--- src/rtl/fix_logon_acceptor.sv ---
// FIX logon acceptor: parses an inbound tag=value;... byte stream, decides on
// ACK / REJ / LOGOUT at the "10=" checksum field and serialises the response.
module fix_logon_acceptor (
  input  logic       clk,
  input  logic       reset,
  input  logic       enable,
  input  logic [7:0] din,
  input  logic       configure,
  input  logic [7:0] heartBeatInt,
  output logic [7:0] dout,
  output logic       valid,
  output logic       logged_on,
  output logic       busy,
  output logic [7:0] hb_int
);

  typedef enum logic [2:0] {IDLE, RX, TX_ACK, TX_REJ, TX_LOGOUT} state_e;
  typedef enum logic {P_TAG, P_VAL} pstate_e;

  localparam logic [7:0] CH_SEMI  = 8'h3b;
  localparam logic [7:0] CH_EQ    = 8'h3d;
  localparam logic [7:0] CH_A     = 8'h41;
  localparam logic [7:0] CH_5     = 8'h35;
  localparam logic [7:0] CH_3     = 8'h33;
  localparam logic [7:0] CH_0     = 8'h30;

  state_e      state_q, state_d;
  pstate_e     pstate_q, pstate_d;
  logic [9:0]  tag_q, tag_d;
  logic [7:0]  msgtype_q, msgtype_d;
  logic [7:0]  hb_rx_q, hb_rx_d;
  logic        fmt_err_q, fmt_err_d;
  logic        val_first_q, val_first_d;
  logic [7:0]  cfg_hb_q, cfg_hb_d;
  logic [3:0]  idx_q, idx_d;
  logic [7:0]  hb_tx_q, hb_tx_d;
  logic        logged_on_q, logged_on_d;
  logic [7:0]  hb_int_q, hb_int_d;

  logic        tx_active;
  logic        is_digit;
  logic        tx_last;
  logic [13:0] tag_mac;
  logic [11:0] hb_mac;
  state_e      resp;
  logic [7:0]  hund, tens, ones;

  assign tx_active = (state_q == TX_ACK) || (state_q == TX_REJ) || (state_q == TX_LOGOUT);
  assign is_digit  = (din >= 8'h30) && (din <= 8'h39);
  assign tag_mac   = {4'd0, tag_q} * 14'd10 + {10'd0, din[3:0]};
  assign hb_mac    = {4'd0, hb_rx_q} * 12'd10 + {8'd0, din[3:0]};
  assign tx_last   = (state_q == TX_ACK) ? (idx_q == 4'd12) : (idx_q == 4'd4);

  // Response choice is evaluated every cycle but only used on the end-of-message ';'.
  always_comb begin
    resp = IDLE;
    if (!logged_on_q) begin
      if (msgtype_q == CH_A && !fmt_err_q && hb_rx_q != 8'd0 && hb_rx_q <= cfg_hb_q)
        resp = TX_ACK;
      else
        resp = TX_REJ;
    end else if (msgtype_q == CH_A) begin
      resp = TX_REJ;
    end else if (msgtype_q == CH_5) begin
      resp = TX_LOGOUT;
    end
  end

  always_comb begin
    state_d     = state_q;
    pstate_d    = pstate_q;
    tag_d       = tag_q;
    msgtype_d   = msgtype_q;
    hb_rx_d     = hb_rx_q;
    fmt_err_d   = fmt_err_q;
    val_first_d = val_first_q;
    cfg_hb_d    = cfg_hb_q;
    idx_d       = idx_q;
    hb_tx_d     = hb_tx_q;
    logged_on_d = logged_on_q;
    hb_int_d    = hb_int_q;

    if (configure && !tx_active)
      cfg_hb_d = heartBeatInt;

    case (state_q)
      IDLE, RX: begin
        if (enable) begin
          state_d = RX;
          if (din == CH_SEMI) begin
            tag_d    = '0;
            pstate_d = P_TAG;
            if (tag_q == 10'd10) begin
              state_d   = resp;
              idx_d     = '0;
              hb_tx_d   = hb_rx_q;
              msgtype_d = '0;
              hb_rx_d   = '0;
              fmt_err_d = 1'b0;
            end
          end else if (pstate_q == P_TAG) begin
            if (is_digit)
              tag_d = (tag_mac > 14'd999) ? 10'd999 : tag_mac[9:0];
            else if (din == CH_EQ) begin
              pstate_d    = P_VAL;
              val_first_d = 1'b1;
            end else
              fmt_err_d = 1'b1;
          end else begin
            val_first_d = 1'b0;
            if (tag_q == 10'd35 && val_first_q)
              msgtype_d = din;
            if (tag_q == 10'd108) begin
              if (is_digit)
                hb_rx_d = (hb_mac > 12'd255) ? 8'd255 : hb_mac[7:0];
              else
                fmt_err_d = 1'b1;
            end
          end
        end
      end
      TX_ACK, TX_REJ, TX_LOGOUT: begin
        if (tx_last) begin
          state_d = IDLE;
          idx_d   = '0;
          if (state_q == TX_ACK) begin
            logged_on_d = 1'b1;
            hb_int_d    = hb_tx_q;
          end else if (state_q == TX_LOGOUT) begin
            logged_on_d = 1'b0;
          end
        end else begin
          idx_d = idx_q + 4'd1;
        end
      end
      default: state_d = IDLE;
    endcase
  end

  assign hund = hb_tx_q / 8'd100;
  assign tens = (hb_tx_q / 8'd10) % 8'd10;
  assign ones = hb_tx_q % 8'd10;

  always_comb begin
    dout = '0;
    if (tx_active) begin
      case (idx_q)
        4'd0:    dout = CH_3;
        4'd1:    dout = CH_5;
        4'd2:    dout = CH_EQ;
        4'd3:    dout = (state_q == TX_ACK) ? CH_A : (state_q == TX_REJ) ? CH_3 : CH_5;
        4'd4:    dout = CH_SEMI;
        4'd5:    dout = 8'h31;
        4'd6:    dout = CH_0;
        4'd7:    dout = 8'h38;
        4'd8:    dout = CH_EQ;
        4'd9:    dout = CH_0 + hund;
        4'd10:   dout = CH_0 + tens;
        4'd11:   dout = CH_0 + ones;
        4'd12:   dout = CH_SEMI;
        default: dout = '0;
      endcase
    end
  end

  assign valid     = tx_active;
  assign busy      = tx_active;
  assign logged_on = logged_on_q;
  assign hb_int    = hb_int_q;

  always_ff @(posedge clk) begin
    if (reset) begin
      state_q     <= IDLE;
      pstate_q    <= P_TAG;
      tag_q       <= '0;
      msgtype_q   <= '0;
      hb_rx_q     <= '0;
      fmt_err_q   <= 1'b0;
      val_first_q <= 1'b0;
      cfg_hb_q    <= 8'd30;
      idx_q       <= '0;
      hb_tx_q     <= '0;
      logged_on_q <= 1'b0;
      hb_int_q    <= '0;
    end else begin
      state_q     <= state_d;
      pstate_q    <= pstate_d;
      tag_q       <= tag_d;
      msgtype_q   <= msgtype_d;
      hb_rx_q     <= hb_rx_d;
      fmt_err_q   <= fmt_err_d;
      val_first_q <= val_first_d;
      cfg_hb_q    <= cfg_hb_d;
      idx_q       <= idx_d;
      hb_tx_q     <= hb_tx_d;
      logged_on_q <= logged_on_d;
      hb_int_q    <= hb_int_d;
    end
  end

endmodule
--- config.mk ---
export PLATFORM = ihp-sg13g2
export DESIGN_NAME = fix_logon_acceptor
export DESIGN_NICKNAME = d
export VERILOG_FILES = /design/src/rtl/fix_logon_acceptor.sv
export SDC_FILE = /design/constraint.sdc
export NUM_CORES = 1
export LEC_CHECK = 0
export BUFFER_PORTS_ARGS = -buffer_cell sg13g2_buf_4
export CELL_PAD_IN_SITES_DETAIL_PLACEMENT = 0
export CELL_PAD_IN_SITES_GLOBAL_PLACEMENT = 1
export CORE_MARGIN = 24
export CORE_UTILIZATION = 43
export DETAILED_ROUTE_END_ITERATION = 10
export PLACE_DENSITY = 0.84
export REMOVE_ABC_BUFFERS = 1
export SYNTH_ARGS = -nofsm -noshare
export SYNTH_HDL_FRONTEND = slang
export SYNTH_SLANG_ARGS = --single-unit
--- constraint.sdc ---
create_clock -name clk -period 1.75 [get_ports clk]
set_input_delay 0.2625 -clock clk [delete_from_list [all_inputs] [get_ports clk]]
set_output_delay 0.2625 -clock clk [all_outputs]
set_load 0.01 [all_outputs]
==> results of run 1 <==
## path summary, 6_finish.rpt
check | end | slack [ps] | cells past startpoint
max | dout[1] | -140 | 10
min | hb_rx_q[7] | 130 | 2
max reg2reg | tag_q[2] | 40 | 9
min reg2reg | fmt_err_q | 300 | 2
## area by class of cell
| type | count | share of cell area (%) |
|---|---|---|
| multi-input combinational | 647 | 50.0 |
| sequential | 61 | 23.4 |
| timing repair buffer | 206 | 15.5 |
| clock buffer | 17 | 5.84 |
| tie | 62 | 3.51 |
| inverter | 38 | 1.65 |
| clock inverter | 3 | 0.127 |
## per-stage QoR
step	cell area, um^2	setup WS, ps	total power [mW]
6_report	12800	-143	3.95
4_1_cts	12400	-92.4	3.97
3_3_place_gp	11400	-47.5	2.06
2_1_floorplan	9900	-170	1.98
5_1_grt	12800	-257	4.05
3_5_place_dp	11400	-68.7	2.06
## routing by layer
layer   vias up  track usage [%]
Metal2     2837             18.9
Metal5        -                0
Metal1     3245                -
Metal4        7            0.202
Metal3      230             10.5
## repair_timing
item,in CTS,in global routing
cloned,0,0
endpoints found under the setup margin,6,27
gates resized for setup,33,54
pin swaps,7,38
setup buffers,9,33
## cells by family after synthesis
family | after synthesis
AO/OA/AOI/OAI | 209
XOR/XNOR | 31
buffers and inverters | 121
flip-flops | 61
multiplexers | 12
other | 2
AND/OR/NAND/NOR | 395
## sequential cells by signal, indices dropped and copies added (netlist names)
signal,cells
tag_q,10
val_first_q,1
msgtype_q,8
hb_tx_q,8
logged_on,1
fmt_err_q,1
state_q,3
hb_int,8
pstate_q,1
hb_rx_q,8
cfg_hb_q,8
idx_q,4
## cells in the final DEF (no fill, tap or decap), drive strengths merged, types with 11 or more instances in the layout
cell / n
mux2: 11
inv: 41
nand2: 108
o21ai: 62
a221oi: 19
a21o: 21
a21oi: 83
and2: 20
or2: 13
nand3: 43
a22oi: 24
buf: 223
nor2b: 28
nor2: 70
xnor2: 22
nor4: 11
tiehi: 61
nor3: 27
nand2b: 28
dfrbpq: 61
nand4: 17
## power by group
group	internal, mW	switching [mW]
logic	0.0558	0.0850
clock network	1.37	0.527
registers	1.90	0.00809
total	3.33	0.620
## critical path: cells and delay by family (launching register included)
kind,cells,cell delay [ps]
AO/OA/AOI/OAI,3,340
buffers and inverters,2,240
flip-flops,1,220
AND/OR/NAND/NOR,5,550
==> run summary, run 1 <==
The share of Yosys cell area claimed by the top area cell type is 29.2%, and the worst relative slew slack is 86.7%. Counting instances in the post-synthesis netlist gives the leading cell types as 108 x sg13g2_nand2_1, 82 x sg13g2_a21oi_1, 69 x sg13g2_nor2_1. Summed over all layers, the routed wires come to 23000 um.

In this design, the stage delay of the slowest critical-path cell is 220 ps. The amount of wire on Metal3 after detailed routing came out at 9170 um. The prevailing post-synth register cell is sg13g2_dfrbpq_1. Registers take 3010 um^2. The most critical setup path has its startpoint at hb_tx_q[6].

The cell sitting at the root of the clock tree is a sg13g2_buf_8. The pre-antenna-repair detailed-routing pass consisted of 5 iterations. In this run the cell area of the synthesized design comes to 10200 um^2. Counting distinct cell types in the post-synthesis netlist gives 37. Buffers inserted to repair hold after CTS numbered 0.

The die covers 40900 um^2. For this block, the via count after detailed routing is 6319. The number of placement rows came out at 40. The worst-case IR drop observed on VDD is 8.97 mV. The antenna diode instance count was 0; the die extent in y was 202 um. During I/O placement, the number of pins put on the boundary was 39.

The tools report the overflow left after global routing as 0. The tools report the initial antenna violation count as 0. Timing would allow up to 528 MHz.

The power per standard cell area came out at 307 nW/um^2. The checks that failed: max-fanout violations, negative setup slack. After synthesis, the mean cell area works out to 12.3 um^2. Number of nets in the finished design: 1053. The worst setup path is captured at an output pin.

The run gives 0 as the final hold violation count. The total of warnings raised by yosys is 1. Setup violations remaining at the end of the flow were counted as 4. The total routing usage reported by global routing is 7.15%.

The start point of the worst hold path is reset. Among all cell types in the netlist, the one instantiated most often is sg13g2_nand2_1. Entering global routing, the biggest net connects 17 pins.

Number of buffers created by CTS: 17. On the final layout, the worst clock skew is 4.93 ps. Post-synthesis cell type with the largest combined area: sg13g2_dfrbpq_1. The number of max-slew violations in the final report came out at 0. After synthesis, the largest family of logic cells by area is simple AND/OR/NAND/NOR gates.

The run gives 1 as the number of max-fanout violations in the final report. At the pin with the least slew margin, the transition time is 334 ps. Maximum fanout count along the critical path: 6. The path class of the tightest hold or removal check is in2reg.

In this run the remaining antenna-violating nets after routing total 0. The detailed router finished its first iteration with 470 violations. Counting tap cells, the placed design contains a total of 972 instances. At the end of the flow the core is filled with cells to 55.1%. Counting every sink on the clock net gives 61. Relative to the synthesized area, the layout overhead comes to 25.5%. The final setup slack of the worst path was -143 ps.

The topmost layer with routed signal wires was Metal5. Flip-flop and latch count after synthesis: 61. After clock tree synthesis, the clock-pin slew on the worst setup and hold paths is 30 ps.

The clock tree synthesis step divided the H-tree into 4 levels. The clock latency of the later-clocked register in the worst-skew pair came out at 290 ps. For this configuration, the core starts out at a cell density of 43.9%. Walking the worst path, the cells encountered are nor2b_2, buf_1, nor3_1, a221oi_1, o21ai_1, or3_1, nand2_1, nand3_1, a21oi_1, buf_4. The proportion of synthesized area in mux cells was 2.32%. Setup repair after global routing could not meet its margin everywhere. The area of the placeable core was 23300 um^2. During tapcell insertion the tool placed 0 well taps.

The max-capacitance violation count was 0. The fraction of the mapped netlist area in compound gates works out to 20.8%. The sum of routed wire segments on Metal2 was 12500 um. After filler insertion, the fill cell instance count of the layout stands at 1377.

For the arrival time of the worst setup path, the log shows 1630 ps. Sorting the synthesized cells by area gives the leading types as sg13g2_dfrbpq_1 29%, sg13g2_nand2_1 7.7%, sg13g2_a21oi_1 7.3%. The tools report the wire length on Metal4 as 1340 um. The via count of the first global-routing pass was 5916. The post-route DRC violation count is 0. The count of buffers added on input and output ports is 37. The worst register-to-register path begins at tag_q[5]. After technology mapping, the gate count stands at 831.

The average wire per cell in the routed design is 22.2 um, and the final period utilization is 108%. The run gives 132 ps as the worst hold margin. The die is 202 um wide. The global-route wire length before repair was 35400 um; the routed via count divided by cell count was 6.11. The area of the multi-input gates was 6420 um^2.

The clock passes through at most 2 buffers. Summing the areas of all xor and xnor instances in the mapped netlist gives 4.40% of the synthesized area. TritonCTS built the clock tree.

For this run, the register share of the synthesized area comes to 29.2%. The routed design could run at a clock period as short as 1890 ps. The worst setup path is of the reg2out kind.

The logs give 1490 ps for the data required time at the worst endpoint and 1034 for the filler-free cell count of the finished design. After Yosys synthesis, and, or, nand and nor cells account for 33.6% of the synthesized area. For this design the static power due to leakage is 718 nW. After legalization and detailed placement, the total HPWL measured 17500 um. Startpoint type of the worst setup path: a flip-flop. The tools report the final RePlAce weighted congestion as 0.514. The post-route netlist has 14.5% of its cells at a drive strength greater than 1. Setup total negative slack on the finished layout was measured at -452 ps. Among all stages on the critical path, the largest delay is contributed by sg13g2_dfrbpq_2.

The run finished, with violations left.
(Power assumes the default switching activity.)
==> run 2, diff against run 1 <==
Settings changed: CELL_PAD_IN_SITES_DETAIL_PLACEMENT 0 to 1.
==> run summary, run 2 (synthesis gave the netlist of run 1 again) <==
The run finished, with violations left. The final reports fail on max-fanout violations, negative setup slack. For the clock sink count, the log shows 61. For the number of vias after detailed routing, the log shows 6509. The max-capacitance violation count is 0.

Entering global routing, the biggest net connects 17 pins. The average wire per cell in the routed design works out to 26.4 um. In this run switching power makes up 16.3% of total power. The worst setup path is of the reg2out kind. The top cell types in the final layout, fill and taps aside, are 125 x sg13g2_buf_1, 107 x sg13g2_nand2_1, 77 x sg13g2_a21oi_1, 64 x sg13g2_nor2_1, 62 x sg13g2_o21ai_1. The first global-routing pass estimated 41700 um of wire.

Once placement finished, the instance area stood at 11400 um^2. Once detailed placement completed, the half-perimeter wirelength came to 19400 um. The initial utilization of the core area, before any placement, comes to 43.9%.

The number of well taps was 0. In this run, the clock network consumes 48.3% of the power. The total of buffers placed on input and output ports is 37. The worst setup path is launched from a flip-flop.

Summed over all nets, the switching power comes to 649 uW. The routed design uses 1500 um of Metal4 wire. For this run, the detailed router's first-pass iteration total came to 5. The die footprint came out at 40900 um^2. The leading cell type in the layout, fill and taps excluded is sg13g2_buf_1. In this run, the number of DRC markers left after iteration 0 of detailed routing was 471. The clock latency of the later-clocked register in the worst-skew pair came out at 300 ps.

Measured along the y axis, the die boundary spans 202 um. Prior to clock tree synthesis, the placed netlist has a worst setup slack of -111 ps. Setup repair after global routing could not meet its margin everywhere.

The finished cells cover 12900 um^2. In the detailed route, the total length drawn on Metal3 is 10200 um. The maximum clock skew at final layout came out at 11.0 ps. The proportion of layout cells with a drive suffix above 1 works out to 14.6%. The share of total power dissipated in sequential elements is 48.0%. Clock-pin slew was measured on the worst setup and hold paths at 30 ps.

The logs give 0 for the overflow left after global routing and 0 for the antenna diode instance count. The core occupancy in the finished layout is 55.4%, and the data required time at the worst endpoint is 1490 ps. In this run the deepest clock path goes through 2 buffers. In this run the worst path has a maximum fanout of 7. Global routing used 8.50% of the available tracks. The number of placement rows is 40. 39 I/O pins were placed. In this run the static leakage power is 605 nW. The detailed router put a total of 15600 um of wire on Metal2.

The final hold violation count is 0, and the final critical path time including I/O delays and setup is 1960 ps. The final period utilization came out at 112%. Path type of the worst min-delay path: in2reg. In the routed design, unresolved DRC markers number 0. TritonCTS built the clock tree. The number of setup violations in the final report was 4. The cell at the root of the clock tree was sg13g2_buf_8.

The initial antenna violation count is 0. The share of total power dissipated in combinational logic is 3.7%. The worst pin sits at a relative slew slack of 85.7%. The region available for standard cell placement spans 23300 um^2. Number of max-slew violations in the final report: 0.

The layout overhead on the synthesized area was 26.2%. The logs give 1 for the number of max-fanout violations in the final report and 17 for the number of buffers created by CTS. The power per standard cell area came out at 308 nW/um^2. Based on the critical path, the design can be clocked at up to 510 MHz. The register containing the most flip-flops in the final layout is tag_q. Using the TritonRoute via totals, the vias-per-cell ratio works out to 6.28. The final setup slack of the worst path was -213 ps; the cts-stage hold buffer count was 0.

The tools report the arrival time of the worst setup path as 1700 ps. Final wirelength: 27300 um. The number of H-tree levels was 4. The final RePlAce weighted congestion was 0.514; the peak supply drop was 8.57 mV. Number of nets with antenna violations after routing: 0. The internal portion of the total power is 3.33 mW.

At the pin with the least slew margin, the transition time is 358 ps. The via count of the first global-routing pass is 6327, and the number of nets in the finished design is 1055. The die span in x came out at 202 um. The register with the most flip-flops in the layout has 10 of them.

The worst setup path is captured at an output pin.
-- run 2: cell types whose count changed in the layout (fill, tap and decap cells not counted), sizes merged --
cell / before / now
buf: 223 / 225
-- run 2: repair_timing --
| item | in CTS | in global routing |
|---|---|---|
| setup endpoints to repair | 11 | 33 |
| setup buffers | 10 | 34 |
| gates cloned | 0 | 0 |
| gates resized for setup | 32 | 62 |
| pin swaps | 2 | 33 |
-- run 2: power groups by stage --
stage               clock, mW  sequential [mW]  combinational (mW)
global placement            0             1.92               0.135
finish                   1.92             1.91               0.147
CTS                      1.94             1.91               0.139
floorplan                   0             1.92              0.0632
detailed placement          0             1.92               0.137
global route             2.01             1.91               0.164
-- run 2: layout make-up --
type | instances | area, um^2
Clock buffer | 17 | 749
Clock inverter | 3 | 16.3
Fill cell | 1724 | 10400
Inverter | 38 | 212
Multi-Input combinational cell | 647 | 6420
Sequential cell | 61 | 3010
Tie cell | 62 | 450
Timing Repair Buffer | 208 | 2060
-- run 2: metrics by stage --
stage	hold slack (ps)	power (mW)	instances	setup TNS [ps]
global placement	283	2.06	972	-47.5
global route	130	4.08	1036	-1560
floorplan	266	1.98	808	-506
finish	139	3.98	1036	-628
CTS	115	3.98	1002	-491
detailed placement	291	2.06	972	-363
-- run 2: metal layers --
layer	track usage [%]	up-vias	part of all wire, %
Metal1	-	3241	-
Metal2	23.7	3037	57
Metal3	11.5	229	37
Metal4	0.149	2	5.5
Metal5	0	-	0.0073
-- run 2: final timing paths --
check	from	to	slack, ps	cells past startpoint
hold / removal	reset	hb_rx_q[7]	140	2
setup reg to reg	tag_q[1]	tag_q[2]	40	11
hold reg to reg	hb_int[3]	hb_int[3]	300	2
setup / recovery	hb_tx_q[7]	dout[2]	-210	9
-- run 2: worst max-delay path: stages (launching register included) --
cell and delay (ps):
sg13g2_dfrbpq_2 230, sg13g2_buf_4 130, sg13g2_buf_4 110, sg13g2_a21o_1 120, sg13g2_a22oi_1 140, sg13g2_mux4_1 280, sg13g2_nand3_1 70, sg13g2_nand2_1 90
sg13g2_a21oi_1 100, sg13g2_buf_4 120
